`config.mk`:
```
export PLATFORM = ihp-sg13g2
export DESIGN_NAME = ttl74x168
export DESIGN_NICKNAME = d
export VERILOG_FILES = /design/src/rtl/ttl_pkg.sv /design/src/rtl/ttl_updown_step.sv /design/src/rtl/ttl74x168.sv
export SDC_FILE = /design/constraint.sdc
export NUM_CORES = 1
export LEC_CHECK = 0
export ABC_AREA = 0
export BUFFER_PORTS_ARGS = -buffer_cell sg13g2_buf_2
export CAP_MARGIN = 20
export CORE_AREA = 20 20 83 86
export CTS_BUF_LIST = sg13g2_buf_16
export DETAILED_ROUTE_END_ITERATION = 8
export DIE_AREA = 0 0 103 106
export GPL_TIMING_DRIVEN = 0
export PLACE_DENSITY_LB_ADDON = 0.25
export SYNTH_ARGS = -nofsm -noshare
export SYNTH_HDL_FRONTEND = slang
export SYNTH_SLANG_ARGS = --single-unit
```
`constraint.sdc`:
```
create_clock -name clk -period 0.94 [get_ports clk]
set_input_delay 0.094 -clock clk [delete_from_list [all_inputs] [get_ports clk]]
set_output_delay 0.094 -clock clk [all_outputs]
set_load 0.01 [all_outputs]
```
`src/rtl/ttl_pkg.sv`:
```
// Shared constants and types for the TTL-style counter family.
// The binary variant is selected with the TTL74X168_BINARY_EN macro in the users of this package.
package ttl_pkg;

    localparam int WIDTH          = 4;
    localparam int DECADE_MODULUS = 10;
    localparam int BINARY_MODULUS = 16;

    typedef logic [WIDTH-1:0] ttl_nibble_t;

    // Highest legal count for a given modulus, as a register-width value.
    function automatic ttl_nibble_t last_state(input int modulus);
        return ttl_nibble_t'(modulus - 1);
    endfunction

endpackage

```
`src/rtl/ttl_updown_step.sv`:
```
// Combinational next-count for one up/down step, including wrap and illegal-state recovery.
// Decade behaviour by default; TTL74X168_BINARY_EN selects plain 4-bit binary wrap.
module ttl_updown_step
    import ttl_pkg::*;
(
    input  ttl_nibble_t q,
    input  logic        up,
    output ttl_nibble_t next_q
);

`ifdef TTL74X168_BINARY_EN
    // Every 4-bit value is legal, so the natural 4-bit wrap is the whole story.
    always_comb begin
        // NOTE: assigning a default first keeps always_comb free of inferred latches.
        next_q = q;
        if (up) begin
            next_q = q + 4'd1;
        end else begin
            next_q = q - 4'd1;
        end
    end
`else
    localparam ttl_nibble_t LAST_DECADE = last_state(DECADE_MODULUS);

    always_comb begin
        next_q = q;
        if (q > LAST_DECADE) begin
            // Codes 10-15 recover in a single enabled edge, towards the end nearest the direction.
            next_q = up ? '0 : LAST_DECADE;
        end else if (up) begin
            next_q = (q == LAST_DECADE) ? '0 : q + 4'd1;
        end else begin
            next_q = (q == '0) ? LAST_DECADE : q - 4'd1;
        end
    end
`endif

endmodule

```
`src/rtl/ttl74x168.sv`:
```
// SN74LS168-style synchronous up/down decade counter with active-low enables and terminal count.
// Defining TTL74X168_BINARY_EN turns it into the SN74LS169 binary (modulo-16) variant.
module ttl74x168
    import ttl_pkg::*;
(
    input  logic             clk,
    input  logic             MR,
    input  logic             PE_n,
    input  logic             CEP_n,
    input  logic             CET_n,
    input  logic             U_D,
    input  logic [WIDTH-1:0] P,
    output logic [WIDTH-1:0] Q,
    output logic             TC_n
);

`ifdef TTL74X168_BINARY_EN
    localparam int MODULUS = BINARY_MODULUS;
`else
    localparam int MODULUS = DECADE_MODULUS;
`endif

    localparam ttl_nibble_t TC_UP_VALUE = last_state(MODULUS);

    ttl_nibble_t step_q;

    ttl_updown_step u_step (
        .q      (Q),
        .up     (U_D),
        .next_q (step_q)
    );

    always_ff @(posedge clk) begin
        // NOTE: registered state uses non-blocking assignments so all flops update together.
        if (MR) begin
            Q <= '0;
        end else if (!PE_n) begin
            Q <= P;
        end else if (!CEP_n && !CET_n) begin
            Q <= step_q;
        end
    end

    // CET_n gates the decode so a stage only signals carry/borrow when the stage below it is at its end.
    always_comb begin
        TC_n = 1'b1;
        if (!CET_n) begin
            if (U_D) begin
                TC_n = (Q != TC_UP_VALUE);
            end else begin
                TC_n = (Q != '0);
            end
        end
    end

endmodule

```
After elaboration in Yosys (flattened, before gate mapping):

Cells that the tools add are included.

* bits in registers: 4
* bits of input ports: 10
* word-level logic and storage cells: 21

* add/subtract/negate cells: 2
* $lt $le $gt $ge: 1
* eq/ne operators: 3
* multiplexer cells: 9
* reduce and logical (&&, ||, !) cells: 5

Operators with widths (count)
* $mux 4: 7
* $add 4x1->4 const B: 1
* $eq 4x4->1 const B: 1
* $gt 4x4->1 const B: 1
* $logic_not 4->1: 1
* $ne 4x4->1 const B: 1
* $reduce_bool 4->1: 1
* $sub 4x1->4 const B: 1
* $logic_not 1->1: 2
* $mux 1: 2
* $ne 2x1->1 const B: 1
* $logic_and 1x1->1: 1

Logic depth before layout (Yosys ltp):

Gate-level depths: netlist (run 1).

* depth after elaboration: 6
* depth in mapped cells: 5
* gate-level depth less buffers: 4

Modules after synthesis:

A second synthesis (run 1) with hierarchy kept.

* cell total of the unflattened synthesis: 50
* area total of the unflattened synthesis: 667.7 µm²

Modules (own cells, without submodules)
* ttl74x168: instances 1, cells each 27, area an instance 419.1 µm²
* ttl_updown_step: instances 1, cells each 23, area an instance 248.5 µm²

Least setup slack after synthesis (run 1):

No wires, ideal clock.

* path type: flip-flop to flip-flop
* start point: register Q[0]
* end point: register Q[1]
* setup time: 0.128 ns
* data arrival time: 0.670 ns
* data required time: 0.812 ns
* slack: 0.142 ns
* cell stages (with the launch flop): 6
* buffers on the path: 1
* period minus slack after synthesis: 0.798 ns
* path through: dfrbpq_1 > buf_8 > xnor2_1 > o21ai_1 > mux2_1 > o21ai_1

* longest elaborated chain between the ends: 6
* elaborated cells between the ends (all ways): 11
* classes of those cells: add/sub: 2; order compare: 1; eq/ne: 1; mux: 6; reduce/logical: 1

Ends and longest elaborated chain
* start, declared: RTL line ttl74x168.sv:13 `output logic [WIDTH-1:0] Q,`
* start signal, assigned: RTL line ttl74x168.sv:40 `Q <= step_q;`
* $sub 4x1->4, or another cell as far along: RTL line ttl_updown_step.sv:33 `next_q = (q == '0) ? LAST_DECADE : q - 4'd1;`
* $mux 4, on equally long branches: RTL line ttl_updown_step.sv:33, ttl_updown_step.sv:31
* $mux 4: RTL line ttl_updown_step.sv:30 `end else if (up) begin`
* $mux 4 *: RTL line ttl_updown_step.sv:27 `if (q > LAST_DECADE) begin`
* $mux 4 *: RTL line ttl74x168.sv:39 `end else if (!CEP_n && !CET_n) begin`
* $mux 4 *: RTL line ttl74x168.sv:37 `end else if (!PE_n) begin`

Every way passes the cells marked *; elsewhere a longest branch is shown, timed or not. The select of a mux whose other input is x is not followed.
A chain may end at the register's enable or synchronous reset.

Final worst setup path (run 1):

* start point: register Q[3]
* end point: register Q[3]

The elaborated chain is that of the path after synthesis.

==> qor.txt, run 1 <==
PortBufs: 13
CTS tree: built
Die Y: 106 µm
Status: finished clean
Commonest cells post-synth: 14 x o21ai_1, 4 x a21oi_1, 4 x dfrbpq_1, 4 x inv_1, 4 x nor3_1
Clock transition at path regs: 20 ps
Fmax achieved: 1116 MHz
Synth-to-Final Area Change: 46.34%
Crit Path Category: reg2reg
Top post-synthesis cells by area: dfrbpq_1 26%, o21ai_1 17%, buf_8 6.1%
Cell Chain, Critical Path: buf_8, buf_8, nand2b_1, o21ai_1, a221oi_1, o21ai_1
Die area: 10,920 µm²
Worst path depth: 6
RSZ-0062 raised after global routing: no
Worst EP arrival: 880 ps
CP Buf/Inv Count: 2
Sw Pwr: 0.1714 mW
Post-layout nets: 94
Worst setup endpoint: Q[3]
Hold Path Class: in2reg
Crit-path leading delay family: compound AO/OA/AOI/OAI gates
Htree depth: 1
Max stage delay on crit path: 190 ps
Synth warnings: 1
Flop-to-flop setup slack: 40 ps
Starting density of the core: 20.34%
Setup Total Neg Slack: 0 ps
Max stage delay cell, worst path: dfrbpq_2
Largest registers: Q (4)
Peak VDD IR: 3.303 mV
Synth top area share: 25.53%
Sequential share of the synthesized area: 25.53%
Tap cells: 0
Int Power: 0.7946 mW
Largest register FFs: 4
#FFs+latches synth: 4
Most frequent cell after synthesis: o21ai_1
Final Core Density: 29.76%
GRT Residual Overflow: 0
Yosys top cell by area: dfrbpq_1
R2R depth: 6
Critical Path Sink Type: register
CTS Buf Count: 3
Max-fanout violation count: 0
Distinct cells, synth: 23
Sink Count: 4
Critical Path Start: Q[3]
Antenna Violating Nets Remaining: 0
Power Dens Cells: 860.2 nW/µm²
Worst-Skew Late Latency: 120 ps
Core area: 3774 µm²
DR WL/cell: 21.27 µm
Crit Path Max Fanout: 8
Vias in the first global route: 449
CTS Buffer Depth: 2
Clk root buf: buf_16
Tcrit/Tclk final: 95.35%
Num ports: 15
Post-route DRC: 0
Main synth FF type: dfrbpq_1
First-pass GRT wire length: 2.757 mm
Drt via density: 5.256
Slew HR: 92.65%
Tightest Pin Transition: 184.2 ps
R2R Path Start: Q[3]
GR Util Metal4: 0%
Pin count of the biggest net entering global routing: 9
1st-pass router iterations: 4
GR Util All Layers: 2.476%
Fraction of layout cells with a size suffix above 1: 32.93%
Initial antenna violation count: 0
Cells after Synth: 57
Initial DRC count: 16
Final Hold Vio Count: 0
Final WL: 1.744 mm
Final setup margin: 43.74 ps
FP Rows: 16
Sw Share: 17.74%
Crit path required time: 930 ps
Worst slack, placed: -110.9 ps
# setup viols final: 0
Layout fillers: 279
Mean post-synth cell area: 13.46 µm²
Max-cap violations: 0
Ant diodes: 0
Clock network fraction of total power: 57.7%
Combinational share of power: 16.0%
Die width: 103 µm
Leak pwr: 170.2 nW
GR Util Metal2: 6.115%
Metal3 Use GR: 4.082%
RR Endpoint: Q[3]
Clock skew: 0.6481 ps
HPWL Detailed: 1.401 mm
Via Count: 431
Pins over their slew limit: 0
Biggest register: Q
Sequential Power Share: 26.3%
Gr busiest metal: Metal2
Syn Std Cell Area: 767.5 µm²
Placer Congestion: 0.5055
Min cycle time layout: 896.3 ps
Setup crit start kind: register
-- how the worst min path moves through the flow --
stage | start | to | slack [ps] | depth (start not counted)
after CTS | P[3] | Q[3] | 160 | 3
after global placement | P[3] | Q[3] | 280 | 3
after floorplan | PE_n | Q[0] | 170 | 1
final | P[3] | Q[3] | 170 | 3
after global routing | P[3] | Q[3] | 170 | 3
after detailed placement | P[3] | Q[3] | 290 | 3
-- cells by family (layout without fill, tap and decap cells) --
logic type,Yosys count,in the layout,synth area share (%)
XOR/XNOR,3,3,5.674
other,1,4,0.9457
AO/OA/AOI/OAI,20,20,24.58
buffers and inverters,7,29,14.89
AND/OR/NAND/NOR,21,21,26.01
flip-flops,4,4,25.53
multiplexers,1,1,2.364
-- routing by layer --
metal   vias up  routed length [µm]
Metal5        -                   0
Metal4        0                   0
Metal3        2                 749
Metal2      180                 994
Metal1      249                   -
-- worst reg2reg max path, stage by stage (launching register included) --
cell and delay (ps):
dfrbpq_2 190, buf_8 70, buf_8 70, nand2b_1 80
o21ai_1 60, a221oi_1 180, o21ai_1 110
-- placed cells by master, fill, tap and decap left out, types with 2 or more instances in the layout --
master	n
tiehi	4
dfrbpq_1	2
a21oi_1	4
buf_2	15
nor3_1	4
xnor2_1	2
nand2b_1	2
inv_1	4
o21ai_1	14
or2_1	3
buf_1	2
nand3b_1	2
dfrbpq_2	2
buf_16	4
nand3_1	3
buf_8	3
-- cell type report --
cell class	instances	area, µm²	share of cell area, %
multi-input combinational	45	455.4	40.55
sequential	4	199.6	17.77
timing repair buffer	19	188.7	16.80
clock buffer	3	136.1	12.12
buffer	3	92.53	8.239
tie	4	29.03	2.585
inverter	4	21.77	1.939
-- per-stage QoR --
step / hold slack [ps] / std cells / cell area [µm²] / total power, mW
after floorplan: 165.3 / 60 / 789.3 / 0.3488
after global placement: 279.3 / 73 / 907.2 / 0.3914
after detailed placement: 286.4 / 78 / 943.5 / 0.3969
after CTS: 160.1 / 81 / 1092 / 0.9668
after global routing: 171.5 / 82 / 1123 / 1.003
final: 166.0 / 82 / 1123 / 0.9661
-- power groups by stage --
| stage | sequential (mW) | clock [mW] | combinational, mW |
|---|---|---|---|
| floorplan | 0.260 | 0 | 0.0884 |
| global placement | 0.261 | 0 | 0.131 |
| detailed placement | 0.253 | 0 | 0.143 |
| CTS | 0.255 | 0.565 | 0.147 |
| global route | 0.256 | 0.577 | 0.171 |
| finish | 0.254 | 0.557 | 0.155 |
-- timing repair --
item,in CTS,in global routing
cloned,0,0
pin swaps,2,4
setup buffers,0,1
resized for setup,5,5
setup endpoints to repair,5,4
hold buffers,0,0
(Power assumes the default switching activity.)
==> run 2, diff against run 1 <==
--- a/config.mk
+++ b/config.mk
@@ -12,8 +12,8 @@
 export CTS_BUF_LIST = sg13g2_buf_16
 export DETAILED_ROUTE_END_ITERATION = 8
 export DIE_AREA = 0 0 103 106
-export GPL_TIMING_DRIVEN = 0
 export PLACE_DENSITY_LB_ADDON = 0.25
+export SETUP_SLACK_MARGIN = 0.2
 export SYNTH_ARGS = -nofsm -noshare
 export SYNTH_HDL_FRONTEND = slang
 export SYNTH_SLANG_ARGS = --single-unit
==> qor.txt, run 2 (synthesis results as in run 1) <==
Antenna Violating Nets Remaining: 0 (unchanged)
Post-layout nets: 99 (+5.3%)
Post-route DRC: 0 (unchanged)
Worst EP arrival: 700 ps (-180 ps)
CTS tree: built
Initial DRC count: 36 (+20)
FP Rows: 16 (unchanged)
Crit Path Max Fanout: 6 (-2)
Drt via density: 5.761 (+9.6%)
RSZ-0062 raised after global routing: yes
Fraction of layout cells with a size suffix above 1: 36.36% (+3.4 points)
Commonest non-fill, non-tap cell in the layout: buf_2
R2R Path Start: Q[3]
Seq. cell area: 203.2 µm² (+1.8%)
PortBufs: 14 (+1)
Clock transition at path regs: 20 ps (about the same)
Worst-Skew Late Latency: 120 ps (about the same)
Min cycle time layout: 795.0 ps (-101.2 ps)
# setup viols final: 0 (unchanged)
Max-fanout violation count: 0 (unchanged)
Final Hold Vio Count: 0 (unchanged)
First-pass GRT wire length: 3.225 mm (+17%)
Flop-to-flop setup slack: 140 ps (+100 ps)
Power Dens Cells: 861.5 nW/µm² (+0.16%)
Die Y: 106 µm (unchanged)
GR Util All Layers: 2.909% (+0.43 points)
Clock skew: 0.1845 ps (-0.4636 ps)
Slew HR: 93.47% (+0.82 points)
Critical Path Sink Type: output port
Max-cap violations: 0 (unchanged)
GR Util Metal4: 0% (unchanged)
Clk root buf: buf_16
Die area: 10,920 µm² (unchanged)
Pins over their slew limit: 0 (unchanged)
Crit path required time: 850 ps (-80 ps)
Pwr Total: 0.9848 mW (+1.9%)
Sink Count: 4 (unchanged)
Hold slack: 148.0 ps (-18.00 ps)
Tcrit/Tclk final: 84.58% (-11 points)
Fin cells: 88 (+7.3%)
Num ports: 15 (unchanged)
Hold path start: P[3]
Hold Path Class: in2reg
DR WL/cell: 22.43 µm (+5.5%)
Critical Path Start: Q[0]
Peak VDD IR: 3.474 mV (+5.2%)
GR Util Metal2: 7.448% (+1.3 points)
Core area: 3774 µm² (unchanged)
Status: finished clean
Starting density of the core: 20.34% (unchanged)
Fmax achieved: 1258 MHz (+13%)
Initial antenna violation count: 0 (unchanged)
Tap cells: 0 (unchanged)
Htree depth: 1 (unchanged)
1st-pass router iterations: 4 (unchanged)
Tightest Pin Transition: 163.6 ps (-20.59 ps)
HPWL Detailed: 1.452 mm (+3.6%)
Setup crit start kind: register
Die width: 103 µm (unchanged)
GRT Residual Overflow: 0 (unchanged)
Placer Congestion: 0.5026 (-0.57%)
Largest register FFs: 4 (unchanged)
Cells after DPL: 76 (-2.6%)
Setup Total Neg Slack: 0 ps (unchanged)
Final WL: 1.974 mm (+13%)
Biggest register: Q
Hold_buf cts: 0 (unchanged)
Synth-to-Final Area Change: 48.94%
Metal3 Use GR: 4.608% (+0.53 points)
Multi-input logic area: 471.7 µm² (+3.6%)
Via Count: 507 (+18%)
Pin count of the biggest net entering global routing: 9 (unchanged)
Largest registers: Q (4)
CTS Buf Count: 3 (unchanged)
Leak pwr: 171.1 nW (+0.52%)
Vias in the first global route: 514 (+14%)
Layout fillers: 271 (-2.9%)
CTS Buffer Depth: 2 (unchanged)
Gr busiest metal: Metal2
Ant diodes: 0 (unchanged)
Crit Path Category: reg2out
Commonest cells after routing, fill and taps aside: 17 x buf_2, 14 x o21ai_1, 7 x buf_1
run 2: cell count changes in the layout (fill, tap and decap cells not counted), sizes merged:
cell / change
buf: +5
inv: +1
run 2: metrics by stage:
step,setup WS [ps],util (%),area [µm²]
after global placement,97.11,22.88,863.7
after floorplan,197.6,-,792.9
final,145.0,30.29,1143
after detailed placement,106.4,22.88,863.7
after global routing,79.48,30.29,1143
after CTS,152.4,29.04,1096
run 2: where the power goes:
part / internal [mW] / switching [mW]
sequential: 0.250 / 0.0153
clock: 0.466 / 0.101
combinational: 0.0809 / 0.0710
total: 0.797 / 0.187
run 2: repair_timing:
item / 4_1_cts / 5_1_grt
resized for setup: 8 / 6
setup endpoints to repair: 5 / 5
pin swaps: 6 / 4
setup buffers: 6 / 2
run 2: path summary, 6_finish.rpt:
kind | end | depth (start not counted)
min reg2reg | Q[2] | 3
max | TC_n | 4
min | Q[3] | 3
max reg2reg | Q[2] | 4
run 2: worst max-delay path, stage by stage, from the launching register on:
cell and delay [ps]:
dfrbpq_2 230, buf_8 100, and3_1 100, o21ai_1 60, buf_2 90
run 2: cell type report:
| type | count | area share, % |
|---|---|---|
| multi-input combinational | 45 | 41.27 |
| timing repair buffer | 27 | 24.13 |
| sequential | 4 | 17.78 |
| clock buffer | 3 | 11.90 |
| tie | 4 | 2.540 |
| inverter | 4 | 1.905 |
| clock inverter | 1 | 0.4762 |
run 2: layer usage:
metal   wire, µm  part of all wire (%)
Metal2      1006                    51
Metal3       863                    44
Metal4       103                   5.2
Metal5         0                     0
==> run 3, diff against run 2 <==
==> constraint.sdc (replaced) <==
create_clock -name clk -period 0.8 [get_ports clk]
set_input_delay 0.08 -clock clk [delete_from_list [all_inputs] [get_ports clk]]
set_output_delay 0.08 -clock clk [all_outputs]
set_load 0.01 [all_outputs]
==> qor.txt, run 3 (synthesis results as in run 1) <==
RSZ-0062 raised after global routing: yes
Synth-to-Final Area Change: 40.43%
Min cycle time layout: 799.4 ps
Tcrit/Tclk final: 99.92%
Commonest non-fill, non-tap cell in the layout: buf_2
Hold Path End: Q[3]
Clock skew: 0.2969 ps (+0.1124 ps)
Final WL: 1.942 mm (-1.6%)
Initial DRC count: 33 (-8.3%)
Initial antenna violation count: 0 (unchanged)
Commonest cells after routing, fill and taps aside: 18 x buf_2, 14 x o21ai_1, 7 x buf_1
Max stage delay cell, worst path: dfrbpq_2
Vias in the first global route: 491 (-4.5%)
Final Core Density: 28.56% (-1.7 points)
Setup crit start kind: register
Placer Congestion: 0.5016 (-0.20%)
Most frequent CP cell: o21ai_1
1st-pass router iterations: 3 (-1)
PortBufs: 14 (unchanged)
Slew HR: 93.45% (about the same)
Crit Path Max Fanout: 6 (unchanged)
Critical Path Sink Type: register
Leak pwr: 173.7 nW (+1.5%)
Wl on Metal2: 1.092 mm (+8.5%)
Starting density of the core: 20.34% (unchanged)
Worst EP arrival: 790 ps (+90 ps)
Drt via density: 5.570 (-3.3%)
CTS Buffer Depth: 2 (unchanged)
Final Hold Vio Count: 0 (unchanged)
Antenna Violating Nets Remaining: 0 (unchanged)
RR Endpoint: Q[3]
Hold depth: 3 (unchanged)
Die Y: 106 µm (unchanged)
Pwr Total: 1.128 mW (+15%)
Clk root buf: buf_16
Metal3 WL post-DR: 828 µm (-4.1%)
R2R depth: 5 (+1)
Sink Count: 4 (unchanged)
R2R Path Start: Q[0]
Flop-to-flop setup slack: 0.6 ps (-140 ps)
WL Metal4: 20 µm (-81%)
Tightest Pin Transition: 164.3 ps (+0.7200 ps)
Post-layout nets: 98 (-1.0%)
Crit Path Category: reg2reg
Status: finished clean
Num ports: 15 (unchanged)
Ant diodes: 0 (unchanged)
Largest registers: Q (4)
Core area: 3774 µm² (unchanged)
Max-fanout violation count: 0 (unchanged)
Pin count of the biggest net entering global routing: 9 (unchanged)
Fraction of layout cells with a size suffix above 1: 31.40% (-5.0 points)
Clock transition at path regs: 20 ps (about the same)
Die area: 10,920 µm² (unchanged)
Max-cap violations: 0 (unchanged)
CTS tree: built
Die width: 103 µm (unchanged)
Largest register FFs: 4 (unchanged)
Worst-Skew Late Latency: 120 ps (about the same)
Post-route DRC: 0 (unchanged)
Tap cells: 0 (unchanged)
Peak VDD IR: 4.180 mV (+20%)
First-pass GRT wire length: 2.995 mm (-7.1%)
GRT Residual Overflow: 0 (unchanged)
FP Rows: 16 (unchanged)
DR WL/cell: 22.58 µm (+0.67%)
Htree depth: 1 (unchanged)
Hold Path Class: in2reg
Max Used Layer: Metal4
Fmax achieved: 1251 MHz
Pins over their slew limit: 0 (unchanged)
CTS Buf Count: 3 (unchanged)
Biggest register: Q
# setup viols final: 0 (unchanged)
Cell Chain, Critical Path: buf_2, nand2_1, o21ai_1, a221oi_1, o21ai_1
HPWL Detailed: 1.497 mm (+3.1%)
Hold path start: P[3]
Crit path required time: 790 ps (-60 ps)
Via Count: 479 (-5.5%)
Power Dens Cells: 1047 nW/µm² (+22%)
Max stage delay on crit path: 210 ps (-20 ps)
GR Util All Layers: 2.784% (-0.13 points)
==> run 3: repair_timing <==
action | CTS | global route
setup buffers | 3 | 1
hold buffers | 0 | 0
pin swaps | 4 | 1
resized for setup | 2 | 2
setup endpoints to repair | 6 | 6
==> run 3: worst max-delay path, delay by kind of cell (launching register included) <==
kind,cells,cell delay (ps)
compound gates,3,310
flops,1,210
buf+inv,1,100
simple gates,1,50
==> run 3: report_power, final <==
part	internal [mW]	switching (mW)
logic	0.0825	0.0779
clock network	0.543	0.114
registers	0.294	0.0158
==> run 3: metrics by stage <==
stage / TNS, ps / cells / hold slack, ps / instance area (µm²) / setup slack [ps]
finish: 0 / 86 / 150.6 / 1078 / 0.6465
global route: -163.1 / 86 / 150.4 / 1078 / -39.34
CTS: 0 / 85 / 140.6 / 1054 / 4.340
detailed placement: 0 / 79 / 268.5 / 890.9 / 16.80
global placement: 0 / 79 / 280.8 / 890.9 / 13.16
floorplan: 0 / 60 / 155.6 / 796.5 / 61.12
==> run 3: routing by layer <==
| metal | GRT usage, % | vias to the layer above |
|---|---|---|
| Metal1 | - | 255 |
| Metal5 | 0 | - |
| Metal2 | 7.034 | 218 |
| Metal4 | 0 | 0 |
| Metal3 | 4.477 | 6 |
==> run 3: worst max path at each step <==
| stage | from | to | slack [ps] |
|---|---|---|---|
| 5_1_grt | Q[0] | Q[3] | -40 |
| 3_5_place_dp | Q[0] | Q[1] | 20 |
| 4_1_cts | Q[0] | TC_n | 4 |
| 3_3_place_gp | Q[0] | Q[1] | 10 |
| 6_report | Q[0] | Q[3] | 0.6 |
| 2_1_floorplan | Q[0] | Q[1] | 60 |
==> run 3: final cells by class <==
cell class	instances	area [µm²]
fillers	273	2696
multi-input cells	45	450.0
repair buffers	26	237.7
flip-flops and latches	4	203.2
clock buffers	3	136.1
tie cells	4	29.03
inverters	4	21.77
